`src/rtl/contador_pkg.sv`:
```
// ---------------------------------------------------------------------------
// contador_pkg
// Shared definitions for the BCD up/down counter slice.
//   - BCD_MAX / BCD_MIN : digit limits used for carry/borrow detection
//   - bcd_t             : one 4-bit BCD decade
//   - SEG7_TABLE        : active-high 7-segment patterns, bit order gfedcba
//   - bcd_clamp()       : forces an out-of-range digit (10..15) to 9
//   - seg7_decode()     : table lookup that blanks non-BCD codes
// No ports (package).
// ---------------------------------------------------------------------------
package contador_pkg;

    typedef logic [3:0] bcd_t;

    localparam bcd_t BCD_MAX = 4'd9;
    localparam bcd_t BCD_MIN = 4'd0;

    localparam logic [6:0] SEG7_TABLE [0:9] = '{
        7'b0111111,  // 0
        7'b0000110,  // 1
        7'b1011011,  // 2
        7'b1001111,  // 3
        7'b1100110,  // 4
        7'b1101101,  // 5
        7'b1111101,  // 6
        7'b0000111,  // 7
        7'b1111111,  // 8
        7'b1101111   // 9
    };

    // Loaded digits above 9 are saturated so the register never holds
    // a non-decimal code.
    function automatic bcd_t bcd_clamp(input bcd_t d);
        return (d > BCD_MAX) ? BCD_MAX : d;
    endfunction

    // Non-BCD codes cannot appear in the counter, but blank them anyway
    // so the lookup never indexes outside the table.
    function automatic logic [6:0] seg7_decode(input bcd_t d);
        logic [6:0] pattern;
        pattern = 7'b0000000;
        for (int i = 0; i < 10; i++) begin
            if (d == bcd_t'(i)) begin
                pattern = SEG7_TABLE[i];
            end
        end
        return pattern;
    endfunction

endpackage

```
`src/rtl/bcd_digit.sv`:
```
// ---------------------------------------------------------------------------
// bcd_digit
// One decade of the BCD counter. Holds its own digit register and reports
// a carry (counting up from 9) or borrow (counting down from 0) to the next
// decade combinationally, so a ripple across all decades settles within a
// single clock edge.
// Ports:
//   clk, rst_n  : clock, asynchronous active-low reset
//   step_in     : step request from the previous decade (or count enable)
//   up          : 1 = increment, 0 = decrement
//   load        : synchronous load strobe (overrides stepping)
//   ld_digit    : digit to load (saturated to 9 if above 9)
//   digit       : registered BCD digit
//   step_out    : carry/borrow to the next decade
// ---------------------------------------------------------------------------
module bcd_digit
    import contador_pkg::*;
(
    input  logic clk,
    input  logic rst_n,
    input  logic step_in,
    input  logic up,
    input  logic load,
    input  bcd_t ld_digit,
    output bcd_t digit,
    output logic step_out
);

    // This decade wraps (and passes the step on) only when it is being
    // stepped and sits at the limit for the current direction.
    assign step_out = step_in & (up ? (digit == BCD_MAX) : (digit == BCD_MIN));

    // Digit register: load beats stepping, stepping beats hold. Wrapping
    // at the limits gives the 9->0 / 0->9 behaviour of a decimal decade.
    always_ff @(posedge clk or negedge rst_n) begin
        if (!rst_n) begin
            digit <= BCD_MIN;
        end else if (load) begin
            digit <= bcd_clamp(ld_digit);
        end else if (step_in) begin
            if (up) begin
                digit <= (digit == BCD_MAX) ? BCD_MIN : digit + 4'd1;
            end else begin
                digit <= (digit == BCD_MIN) ? BCD_MAX : digit - 4'd1;
            end
        end
    end

endmodule

```
`src/rtl/contador_bcd.sv`:
```
// ---------------------------------------------------------------------------
// contador_bcd
// Multi-decade BCD up/down counter with synchronous load and a one-cycle
// terminal-count pulse on wrap (all-9s -> all-0s up, all-0s -> all-9s down).
// Optional feature macro: CONTADOR_SEG7_EN adds the seg output.
// Parameters:
//   DIGITS      : number of decades, legal range 1..4
// Ports:
//   clk, rst_n  : clock, asynchronous active-low reset
//   en          : count enable, one step per edge
//   up          : direction, 1 = up, 0 = down
//   load        : synchronous load strobe (highest priority)
//   load_val    : BCD value to load, digit 0 in [3:0]
//   count       : registered BCD count, digit 0 in [3:0]
//   tc          : registered terminal-count pulse
//   seg         : (CONTADOR_SEG7_EN only) 7-segment gfedcba per digit,
//                 digit 0 in [6:0]
// ---------------------------------------------------------------------------
module contador_bcd
    import contador_pkg::*;
#(
    parameter int DIGITS = 2
) (
    input  logic                  clk,
    input  logic                  rst_n,
    input  logic                  en,
    input  logic                  up,
    input  logic                  load,
    input  logic [4*DIGITS-1:0]   load_val,
    output logic [4*DIGITS-1:0]   count,
    output logic                  tc
`ifdef CONTADOR_SEG7_EN
    ,
    output logic [7*DIGITS-1:0]   seg
`endif
);

    // step[i] feeds decade i; step[DIGITS] is the carry/borrow out of the
    // most significant decade, i.e. the whole counter is wrapping.
    logic [DIGITS:0] step;

    assign step[0] = en;

    // Decade chain: each cell's carry/borrow drives the next cell's step.
    for (genvar i = 0; i < DIGITS; i++) begin : g_digit
        bcd_digit u_digit (
            .clk      (clk),
            .rst_n    (rst_n),
            .step_in  (step[i]),
            .up       (up),
            .load     (load),
            .ld_digit (load_val[4*i +: 4]),
            .digit    (count[4*i +: 4]),
            .step_out (step[i+1])
        );
    end

    // Terminal count: registered so it lines up with the wrapped count.
    // A load takes priority over stepping, so it must never flag a wrap
    // even if the ripple chain happens to be fully propagated.
    always_ff @(posedge clk or negedge rst_n) begin
        if (!rst_n) begin
            tc <= 1'b0;
        end else begin
            tc <= step[DIGITS] & ~load;
        end
    end

`ifdef CONTADOR_SEG7_EN
    // Display decode: driven straight from the count registers so the
    // pattern changes in the same cycle as count and shows 0s in reset.
    always_comb begin
        seg = '0;
        for (int i = 0; i < DIGITS; i++) begin
            seg[7*i +: 7] = seg7_decode(count[4*i +: 4]);
        end
    end
`endif

endmodule

```
`config.mk`:
```
export PLATFORM = asap7
export DESIGN_NAME = contador_bcd
export DESIGN_NICKNAME = d
export VERILOG_FILES = /design/src/rtl/contador_pkg.sv /design/src/rtl/bcd_digit.sv /design/src/rtl/contador_bcd.sv
export SDC_FILE = /design/constraint.sdc
export NUM_CORES = 1
export LEC_CHECK = 0
export ABC_AREA = 1
export ABC_CLOCK_PERIOD_IN_PS = 330
export BUFFER_PORTS_ARGS = -buffer_cell BUFx2_ASAP7_75t_R
export CORE_MARGIN = 1
export CORE_UTILIZATION = 51
export CORNER = BC
export CTS_CLUSTER_DIAMETER = 5
export DETAILED_ROUTE_END_ITERATION = 6
export PLACE_DENSITY = 0.76
export SETUP_SLACK_MARGIN = 50.0
export SLEW_MARGIN = 40
export SYNTH_ARGS = -nofsm -noshare
export SYNTH_HDL_FRONTEND = slang
export SYNTH_SLANG_ARGS = --single-unit
```
`constraint.sdc`:
```
# times in ps, capacitances in fF
create_clock -name clk -period 330 [get_ports clk]
set_clock_uncertainty 5 [all_clocks]
set_input_delay 33 -clock clk [delete_from_list [all_inputs] [get_ports clk]]
set_output_delay 33 -clock clk [all_outputs]
set_load 1 [all_outputs]
```
# After elaboration in Yosys (flattened, before gate mapping)
# Cells that the tools add are included.
[totals]
reg_bits = 9
in_bits = 13
out_inout_bits = 9
elab_cells = 33
[classes]
addsub = 4
order_cmp = 2
eq_ne = 2
n_mux = 14
bitwise = 4
reduce_logical = 4
[op_table]
columns = ["operator", "count"]
rows = [
  ["two-way mux 4 bit", 12],
  ["adder 4 x 1 -> 4 bit (second input constant)", 2],
  ["equality test 4 bit (second input constant)", 2],
  ["greater-than comparator 4 bit (second input constant)", 2],
  ["logical NOT 4 bit", 2],
  ["subtractor 4 x 1 -> 4 bit (second input constant)", 2],
  ["nonzero test 2 bit", 2],
  ["bitwise AND 1 bit", 3],
  ["two-way mux 1 bit", 2],
  ["NOT 1 bit", 1],
]

# Depth between registers and ports, before layout
# Gate-level depths: netlist of the first run.
[depth]
ltp_word = 5
ltp_mapped = 8
mapped_depth_nobuf = 7

# Hierarchy
# Synthesis of the first run repeated with hierarchy kept, for this count alone.
[unflattened]
hier_cells = 130
area_unflattened_um2 = 15.644
[modules_own_cells]
columns = ["module", "n_inst", "cells_each", "area_each_um2", "seq_area_each_um2"]
rows = [
  ["bcd_digit at g_digit[1].u_digit", 1, 64, 7.509, 1.516],
  ["bcd_digit at g_digit[0].u_digit", 1, 61, 7.465, 1.516],
  ["contador_bcd", 1, 5, 0.671, 0.379],
]

# Least setup slack after synthesis of the first run
# Ideal clock, no wire load.
[synth_path]
path_kind = "register -> register"
start = "register g_digit[0].u_digit.digit[3]"
end = "register g_digit[1].u_digit.digit[0]"
setup_time_ps = 15.2
t_arrival_ps = 157.0
required_time_ps = 309.8
setup_slack_ps = 152.7
path_stages_with_launch = 8
n_path_buf = 0
period_less_slack_ps = 177.3
path_cell_list = "DFFASRHQNx1 -> INVx5 -> NAND2x2 -> OAI21x1 -> INVx3 -> OAI21x1 -> NOR2x1 -> AOI21x1"
[synth_via]
elab_chain_cells = 4
elab_cells_between_ends = 5
cone_classes = "eq/ne (1); mux (1); bitwise (1); reduce/logical (2)"
[synth_rtl]
columns = ["element", "line_no", "rtl"]
rows = [
  ["start, declared", "bcd_digit.sv:25", "output bcd_t digit,"],
  ["start signal, assigned", "bcd_digit.sv:39", "digit <= bcd_clamp(ld_digit);"],
  ["start signal, assigned", "bcd_digit.sv:42", "digit <= (digit == BCD_MAX) ? BCD_MIN : digit + 4'd1;"],
  ["start signal, assigned", "bcd_digit.sv:44", "digit <= (digit == BCD_MIN) ? BCD_MAX : digit - 4'd1;"],
  ["equality test 4 bit / logical NOT 4 bit (equally long branches)", "bcd_digit.sv:31", "assign step_out = step_in & (up ? (digit == BCD_MAX) : (digit == BCD_MIN));"],
  ["two-way mux 1 bit (*)", "bcd_digit.sv:31", ""],
  ["bitwise AND 1 bit (*)", "bcd_digit.sv:31", ""],
  ["nonzero test 2 bit (no source line) (*)", "--", ""],
  ["end signal, assigned", "bcd_digit.sv:39", ""],
  ["end signal, assigned", "bcd_digit.sv:42", ""],
  ["end signal, assigned", "bcd_digit.sv:44", ""],
  ["end, declared", "bcd_digit.sv:25", ""],
]
# Every way passes the cells marked *; elsewhere a longest branch is shown, timed or not.
# A chain may end at the register's enable or synchronous reset.

# Final worst setup path of the first run
[layout_path]
start = "register g_digit[0].u_digit.digit[0]"
end = "register g_digit[1].u_digit.digit[2]"
# The elaborated chain is that of the path after synthesis.

==> results.cfg, run 1 <==
[final_layout]
most-common-layout-cells = 26 x BUFx2, 18 x NAND2x1, 15 x AOI21x1
diodes = 0
fin_nets = 165
layout-area-overhead-vs-synth_pct = 21.13
final_common_cell = BUFx2
drive_gt1_frac = 0.3113
num-fill-cells = 158

[placed_design]
globalplace.congestion = 0.4766
dp_hpwl_um = 214
portBuffers = 21

[die]
core_um2 = 26.59
die_w_um = 7.227
die_area_um2 = 52.23
num_rows = 19
die_h_um = 7.227
initial_core_util = 0.5241
ioPinCount = 22

[drt]
vias = 1046
vias_per_cell = 5.534
avgRoutedWirePerCell_um = 1.339
drt-total-wl_um = 253
dr.pass1.iters = 3
drc = 0
drt-initial-drc-count = 13
final_antenna_net_count = 0

[critical_path]
critical_path_class = flip-flop to flip-flop
cp_cell_sequence = NAND2x1 -> OAI21x1 -> NAND2x1 -> OAI21x1 -> NOR2x1 -> AOI21x1
crit_path_end_kind = flip-flop
startpoint_type = flip-flop
worst_ep_arrival_time_ps = 199
cp_max_fo = 6
slowest_stage = DFFASRHQNx1
crit_required_ps = 340
critPathMaxStageDelay_ps = 61

[timing]
worstMarginPinSlew_ps = 62.67
period_share = 0.5719
layout_min_cycle_time_ps = 188.7
relSlewSlack = 0.8041
setup_viol = 0
fmax_ghz = 5.298
hold_viol = 0
setup_tns_ps = 0
finalMaxSlewViolations = 0
rsz0062_at_grt = false

[clock_network]
cts_tree = done
clkSlewWorstSetupHoldPaths_ps = 14
clockBufferDepth = 2
cts_root_buf = BUFx2
ctsHtreeMaxLevel = 1
cts_resized = 0
cts.sinks = 9
clock_latency_ps = 29
cts-buffers-inserted = 3

[pwr]
irDropWorstVdd_v = 0.004615
p_leak_uw = 0.008491
p_per_area_nw_per_um2 = 10760
power_uw = 181.6

[global_route]
grtUsageTotal = 0.06649
grt_pass1_vias = 1036
grt_pass1_wl_um = 435
grt_max_degree = 19
grt_overflow = 0

[synth]
synth_compound_area_frac = 0.2730
synth_simple_gate_area_frac = 0.3285
syn_avg_cell_area_um2 = 0.1152
ys_seq_area_frac = 0.2448
ys_top_cells_by_area = DFFASRHQNx1 24%, AOI21x1 13%, NAND2x1 11%, NOR2x1 8.8%, OAI21x1 5.9%
yosysTopAreaCellShare = 0.2448
yosys_warnings = 1
yosys_register_bits = 9
synth_cells = 121
synth_area_um2 = 13.94
synth_top_cell_by_area = DFFASRHQNx1
synth_comb_area_leader = simple AND/OR/NAND/NOR gates
synth-xor-area-share = 0.04603
synth.distinct_cells = 25
yosys.area_share.adder = 0

[run_status]
status = finished, final reports clean

[worst_hold_path]
min_path_type = input port to async pin

[flow_run]
cap_violations = 0
-- through the flow --
stage / hold slack (ps) / utilization / instances / cell area (um2) / setup WS [ps]
2_1_floorplan: 11.10 / - / 129 / 14.29 / 152.7
3_3_place_gp: 32.84 / 0.6212 / 184 / 16.52 / 145.7
3_5_place_dp: 32.74 / 0.6212 / 184 / 16.52 / 143.8
4_1_cts: 8.342 / 0.6349 / 189 / 16.88 / 141.3
5_1_grt: 9.186 / 0.6349 / 189 / 16.88 / 134.3
6_report: 8.497 / 0.6349 / 189 / 16.88 / 141.3
-- layout make-up --
cell class	instances	area (um2)	share of cell area
Clock buffer	4	0.2916	0.01727
Inverter	20	1.050	0.06218
Multi-Input combinational cell	87	9.025	0.5345
Sequential cell	9	3.412	0.2021
Tap cell	38	1.108	0.06563
Tie cell	9	0.3937	0.02332
Timing Repair Buffer	22	1.604	0.09499
-- what timing repair did --
| action | CTS | global route |
|---|---|---|
| setup buffers | 0 | 0 |
| hold buffers | 1 | 0 |
| endpoints found under the hold margin | 9 | 0 |
-- cells in the mapped netlist (all sizes together) --
cell type,instances
INV,20
NAND2,19
AOI21,15
NOR2,14
DFFASRHQN,9
AND2,7
AO21,7
OAI21,7
AND3,5
BUF,4
XOR2,4
OA21,3
NAND3,2
AOI211,1
AOI22,1
NOR3,1
OR4,1
TIEHI,1
-- report_power, final --
group / total, uW / internal [uW] / switching (uW)
logic: 95.3 / 42.7 / 52.6
clock network: 31.5 / 16.0 / 15.5
registers: 54.8 / 42.2 / 12.6
total: 182 / 101 / 80.7
-- logic make-up (layout without fill, tap and decap cells) --
kind of cell | Yosys count | in the layout
compound gates | 34 | 34
xor+xnor | 4 | 4
buf+inv | 24 | 46
flops | 9 | 9
other cells | 1 | 9
simple gates | 49 | 49
-- flip-flops by register name, indices dropped and copies added, names as in the netlist --
name and count:
tc 1, g_digit.u_digit.digit 8
-- layer usage --
layer  share of wire  wire (um)  up-vias  GRT usage
M7                 0          0        -          0
M6                 0          0        0          0
M5             0.051         13        0    0.03239
M4             0.063         16       14    0.01706
M3              0.54        136       40     0.1453
M2              0.34         86      558     0.1286
M1                 -          -      434          -
-- critical path: cells and delay by family (launching register included) --
kind             cells  cell delay [ps]
AND/OR/NAND/NOR      3               53
flip-flops           1               60
AO/OA/AOI/OAI        3               55
-- final timing paths --
path                                        startpoint                     endpoint  slack (ps)  cells after the start
min reg2reg                g_digit[0].u_digit.digit[3]  g_digit[0].u_digit.digit[3]          46                      1
max in group asynchronous                        rst_n  g_digit[0].u_digit.digit[0]         301                      2
min in group clk                           load_val[1]  g_digit[0].u_digit.digit[1]          23                      4
max                        g_digit[0].u_digit.digit[0]  g_digit[1].u_digit.digit[2]         141                      6
min                                              rst_n  g_digit[1].u_digit.digit[1]           8                      2
max reg2reg                g_digit[0].u_digit.digit[0]  g_digit[1].u_digit.digit[2]         141                      6
No activity file was read; power rests on OpenSTA's default activity.
==> run 2: changes to the inputs <==
--- a/config.mk
+++ b/config.mk
@@ -6,7 +6,7 @@
 export NUM_CORES = 1
 export LEC_CHECK = 0
 export ABC_AREA = 1
-export ABC_CLOCK_PERIOD_IN_PS = 330
+export ABC_CLOCK_PERIOD_IN_PS = 180
 export BUFFER_PORTS_ARGS = -buffer_cell BUFx2_ASAP7_75t_R
 export CORE_MARGIN = 1
 export CORE_UTILIZATION = 51
==> constraint.sdc (replaced) <==
# times in ps, capacitances in fF
create_clock -name clk -period 180 [get_ports clk]
set_clock_uncertainty 5 [all_clocks]
set_input_delay 18 -clock clk [delete_from_list [all_inputs] [get_ports clk]]
set_output_delay 18 -clock clk [all_outputs]
set_load 1 [all_outputs]
==> run 2 against run 1 <==
  * Clock power rose by 91%
  * Non-clock buffer count rose by 28
  * Sequential share of layout area fell by 2.9 points
  * Register-to-register slack got worse by 130 ps
  * Critical path type unchanged
  * Setup slack got worse by 130 ps
  * Worst hold slack got worse by 5.0 ps
  * Critical endpoint is now g_digit[1].u_digit.digit[1]
  * Final cell count rose by 15%
  * Sequential power rose by 66%
  * Utilization rose by 11 points
  * Sequential cell count did not move
  * Count of clock-buffer cells in the layout did not move
  * Combinational power rose to 2.6 times the previous value
  * Largest cell class unchanged
==> results.cfg, run 2 (same netlist as run 1, synthesis figures left out) <==
[final_layout]
layout.cells.non_filler = 217
finalCoreUtilization = 0.7412
drive_gt1_frac = 0.4469
num-fill-cells = 141
final_common_cell = BUFx3
most-common-layout-cells = 31 x BUFx3, 21 x BUFx2, 17 x NAND2x1
largest_reg_flops = 8
register_area_um2 = 3.412
reg.largest.list = g_digit.u_digit.digit: 8 flops, tc: 1 flops
fin_nets = 193
layout-area-overhead-vs-synth_pct = 41.43
multi_input_area_um2 = 9.142
top_register = g_digit.u_digit.digit
diodes = 0

[pwr]
irDropWorstVdd_v = 0.008436
sw_frac_of_total = 0.4169
intPower_uw = 233.1
clkPwrFrac = 0.151
power_uw = 399.8
power_switching_uw = 166.7
p_leak_uw = 0.01094
comb_power_share = 0.622
p_per_area_nw_per_um2 = 20280
power_frac_seq = 0.227

[drt]
drc = 0
avgRoutedWirePerCell_um = 1.346
drt-total-wl_um = 292
dr.pass1.iters = 2
final_antenna_net_count = 0
drt-initial-drc-count = 19
vias_per_cell = 5.539
vias = 1202

[critical_path]
critPathMaxStageDelay_ps = 58
crit_top_cell = OAI21x1
crit_required_ps = 192
critical_path_class = flip-flop to flip-flop
reg2reg_slack_ps = 12
startpoint_type = flip-flop
cp.buffers_inverters = 2
r2r-end = g_digit[1].u_digit.digit[1]
crit_path_end_kind = flip-flop
crit_family = flip-flops
cp_max_fo = 6
cp_cell_sequence = INVx4 -> NAND2x2 -> OAI21x1 -> INVx3 -> OAI21x1 -> NOR2x1 -> AOI21x1
r2r-start = g_digit[0].u_digit.digit[0]
worst_ep_arrival_time_ps = 180
slowest_stage = DFFASRHQNx1
reg2regPathDepth = 7

[die]
num_rows = 19
ioPinCount = 22
core_um2 = 26.59
die_w_um = 7.227
initial_core_util = 0.5241
die_area_um2 = 52.23
die_h_um = 7.227

[clock_network]
clock_latency_ps = 29
cts_root_buf = BUFx2
cts_tree = done
ctsHtreeMaxLevel = 1
cts-buffers-inserted = 3
clkSlewWorstSetupHoldPaths_ps = 15
clockBufferDepth = 2
cts.sinks = 9

[timing]
setup_viol = 0
relSlewSlack = 0.8402
finalMaxSlewViolations = 0
layout_min_cycle_time_ps = 168.3
hold_viol = 0
period_share = 0.9349
rsz0062_at_grt = true
worstMarginPinSlew_ps = 51.15
fmax_ghz = 5.942
setup_tns_ps = 0

[global_route]
grt_overflow = 0
grt_pass1_vias = 1188
grt_max_degree = 11
grtUsageTotal = 0.07405
grt_pass1_wl_um = 491

[placed_design]
placed_cells = 192
portBuffers = 21
dp_hpwl_um = 229.3
globalplace.congestion = 0.4746

[flow_run]
cap_violations = 0

[worst_hold_path]
min_path_type = input port to async pin

[run_status]
status = finished, final reports clean
run 2: per-stage QoR:
stage,hold slack [ps],instance area [um2],setup slack (ps)
2_1_floorplan,-3.904,14.35,4.579
3_3_place_gp,17.84,17.28,10.14
3_5_place_dp,17.72,17.28,6.385
4_1_cts,4.379,18.94,10.85
5_1_grt,4.460,19.71,6.187
6_report,3.521,19.71,11.72
run 2: worst register-to-register path: cells and delay by family (launching register included):
family | cells | stage delay (ps)
AOI/OAI and AO/OA | 3 | 48
buffers and inverters | 2 | 20
DFF | 1 | 58
and+or+nand+nor | 2 | 24
run 2: worst max-delay path by stage:
stage	from	to	slack [ps]	cells past startpoint
2_1_floorplan	g_digit[0].u_digit.digit[3]	g_digit[1].u_digit.digit[0]	5	7
3_3_place_gp	g_digit[0].u_digit.digit[3]	g_digit[1].u_digit.digit[1]	10	7
3_5_place_dp	g_digit[0].u_digit.digit[3]	g_digit[1].u_digit.digit[1]	6	7
4_1_cts	g_digit[0].u_digit.digit[0]	g_digit[1].u_digit.digit[1]	11	7
5_1_grt	g_digit[0].u_digit.digit[0]	g_digit[1].u_digit.digit[1]	6	7
6_report	g_digit[0].u_digit.digit[0]	g_digit[1].u_digit.digit[1]	12	7
run 2: power by group through the flow:
stage / clock network, uW / registers [uW] / logic [uW]
final: 60.3 / 90.8 / 249
after global routing: 64.0 / 91.4 / 259
after CTS: 60.0 / 91.0 / 231
after detailed placement: 0 / 97.2 / 196
after global placement: 0 / 96.5 / 194
after floorplan: 0 / 97.8 / 151
run 2: cell type report:
type	instances	share of cell area
timing repair buffer	50	0.2152
sequential	9	0.1731
inverter	20	0.05695
tie	9	0.01997
clock buffer	4	0.01479
multi-input combinational	87	0.4638
tap	38	0.05621
run 2: what timing repair did:
action,4_1_cts,5_1_grt
endpoints found under the setup margin,16,16
cloned,0,0
endpoints found under the hold margin,9,0
setup buffers,11,8
gates resized for setup,11,3
hold buffers,2,0
pin swaps,6,10
run 2: layer usage:
layer  GRT usage  wire length (um)  up-vias
M7             0                 0        -
M2        0.1519               105      639
M3        0.1626               154       56
M6             0                 0        0
M5       0.02326                 9        0
M1             -                 -      490
M4       0.02112                23       17
==> run 3: changes to the inputs <==
--- a/config.mk
+++ b/config.mk
@@ -8,12 +8,12 @@
 export ABC_AREA = 1
 export ABC_CLOCK_PERIOD_IN_PS = 180
 export BUFFER_PORTS_ARGS = -buffer_cell BUFx2_ASAP7_75t_R
-export CORE_MARGIN = 1
-export CORE_UTILIZATION = 51
+export CORE_MARGIN = 0.75
+export CORE_UTILIZATION = 55
 export CORNER = BC
 export CTS_CLUSTER_DIAMETER = 5
 export DETAILED_ROUTE_END_ITERATION = 6
-export PLACE_DENSITY = 0.76
+export PLACE_DENSITY = 0.81
 export SETUP_SLACK_MARGIN = 50.0
 export SLEW_MARGIN = 40
 export SYNTH_ARGS = -nofsm -noshare
==> run 3 against run 2 <==
  * Sequential share of layout area increased by 0.077 points
  * Via count increased by 3.5%
  * Design area decreased by 0.44%
  * Non-clock buffer count decreased by 1
  * Global-route usage increased by 2.2 points
  * Largest power group unchanged
  * Count of clock-buffer cells in the layout unchanged
  * First-iteration DRC count decreased by 53%
  * Setup slack got worse by 4.1 ps
  * Sequential cell count unchanged
  * Register-to-register slack got worse by 4 ps
  * Power increased by 0.71%
  * Final cell count decreased by 1.4%
==> results.cfg, run 3 (same netlist as run 1, synthesis figures left out) <==
[run_status]
status = finished, final reports clean

[global_route]
busiest_layer = M2
gr-usage-m3 = 0.1922
grtUsagem2 = 0.2182
grt_pass1_wl_um = 510
grtUsageTotal = 0.09646
grt_pass1_vias = 1198
grt_overflow = 0
grt_use_m4 = 0.02621
grt_max_degree = 12

[final_layout]
drive_gt1_frac = 0.4438
finalCoreUtilization = 0.8041
most-common-layout-cells = 29 x BUFx3, 21 x BUFx2, 17 x NAND2x1
fin_nets = 192
num-fill-cells = 117
top_register = g_digit.u_digit.digit
final_common_cell = BUFx3
multi_input_area_um2 = 9.142
largest_reg_flops = 8
reg.largest.list = g_digit.u_digit.digit: 8 flops, tc: 1 flops
diodes = 0
layout-area-overhead-vs-synth_pct = 40.80
register_area_um2 = 3.412
layout.cells.non_filler = 214

[die]
core_um2 = 24.41
num_rows = 18
initial_core_util = 0.5711
ioPinCount = 22
die_h_um = 6.534
die_area_um2 = 42.69
die_w_um = 6.534

[pwr]
sw_frac_of_total = 0.4184
clkPwrFrac = 0.145
intPower_uw = 234.2
comb_power_share = 0.620
p_leak_uw = 0.01101
p_per_area_nw_per_um2 = 20520
irDropWorstVdd_v = 0.008903
power_switching_uw = 168.5
power_frac_seq = 0.234

[drt]
vias = 1244
drt-initial-drc-count = 9
drt-total-wl_um = 323
drc = 0
avgRoutedWirePerCell_um = 1.509
vias_per_cell = 5.813
final_antenna_net_count = 0
dr.pass1.iters = 3

[worst_hold_path]
min_path_type = input port to async pin

[placed_design]
placed_cells = 190
globalplace.congestion = 0.5083
portBuffers = 21
dp_hpwl_um = 231.5

[critical_path]
crit_required_ps = 191
crit_start = g_digit[0].u_digit.digit[3]
startpoint_type = flip-flop
crit_path_end_kind = flip-flop
cp_max_fo = 5
worst_ep_arrival_time_ps = 183
critical_path_class = flip-flop to flip-flop
r2r-start = g_digit[0].u_digit.digit[3]

[timing]
setup_tns_ps = 0
worstMarginPinSlew_ps = 43.25
fmax_ghz = 5.801
relSlewSlack = 0.8648
period_share = 0.9577
hold_viol = 0
layout_min_cycle_time_ps = 172.4
setup_viol = 0
finalMaxSlewViolations = 0
rsz0062_at_grt = true
whs_ps = 4.482

[clock_network]
cts_tree = done
ctsHtreeMaxLevel = 1
cts_root_buf = BUFx2
clockBufferDepth = 2
cts.sinks = 9
cts-buffers-inserted = 3
clkSlewWorstSetupHoldPaths_ps = 14
clock_latency_ps = 29

[flow_run]
cap_violations = 0
[run 3: critical path: stages, from the launching register on]
cell	delay, ps
DFFASRHQNx1	58
NAND2x1	21
OAI21x1	9
NAND2x1	15
OAI21x1	19
BUFx3	21
AOI21x1	9
[run 3: layer usage]
metal / vias up / wire, um
M5: 0 / 9
M3: 77 / 167
M6: 0 / 0
M7: - / 0
M1: 488 / -
M4: 17 / 30
M2: 662 / 116
[run 3: per-stage QoR]
step,setup slack (ps),instance area [um2],power (uW)
6_report,7.617,19.62,402.7
5_1_grt,2.355,19.62,416.5
4_1_cts,13.22,19.39,392.6
3_5_place_dp,5.725,17.22,294.1
3_3_place_gp,10.54,17.22,289.8
2_1_floorplan,4.579,14.35,249.2
[run 3: power groups by stage]
stage / Clock (uW) / Sequential (uW) / Combinational, uW
after CTS: 57.8 / 93.6 / 241
after floorplan: 0 / 97.8 / 151
after detailed placement: 0 / 97.8 / 196
after global placement: 0 / 97.2 / 193
final: 58.6 / 94.3 / 250
after global routing: 61.6 / 95.6 / 259
[run 3: final cells by class]
| class | count | area share |
|---|---|---|
| clock buffers | 4 | 0.01486 |
| inverters | 20 | 0.05721 |
| multi-input cells | 87 | 0.4658 |
| flip-flops and latches | 9 | 0.1738 |
| well taps | 36 | 0.05349 |
| tie cells | 9 | 0.02006 |
| repair buffers | 49 | 0.2147 |
[run 3: timing repair]
action	CTS	global route
resized for setup	11	4
endpoints found under the hold margin	9	0
hold buffers	2	0
setup buffers	17	1
setup endpoints to repair	16	17
pin swaps	16	8
[run 3: final timing paths]
| check | endpoint | slack, ps | depth (start not counted) |
|---|---|---|---|
| setup reg to reg | g_digit[1].u_digit.digit[1] | 8 | 6 |
| min in group clk | g_digit[0].u_digit.digit[1] | 8 | 4 |
| max in group asynchronous | g_digit[1].u_digit.digit[1] | 154 | 3 |
| setup / recovery | g_digit[1].u_digit.digit[1] | 8 | 6 |
| hold / removal | g_digit[1].u_digit.digit[3] | 4 | 3 |
| hold reg to reg | g_digit[0].u_digit.digit[1] | 59 | 3 |
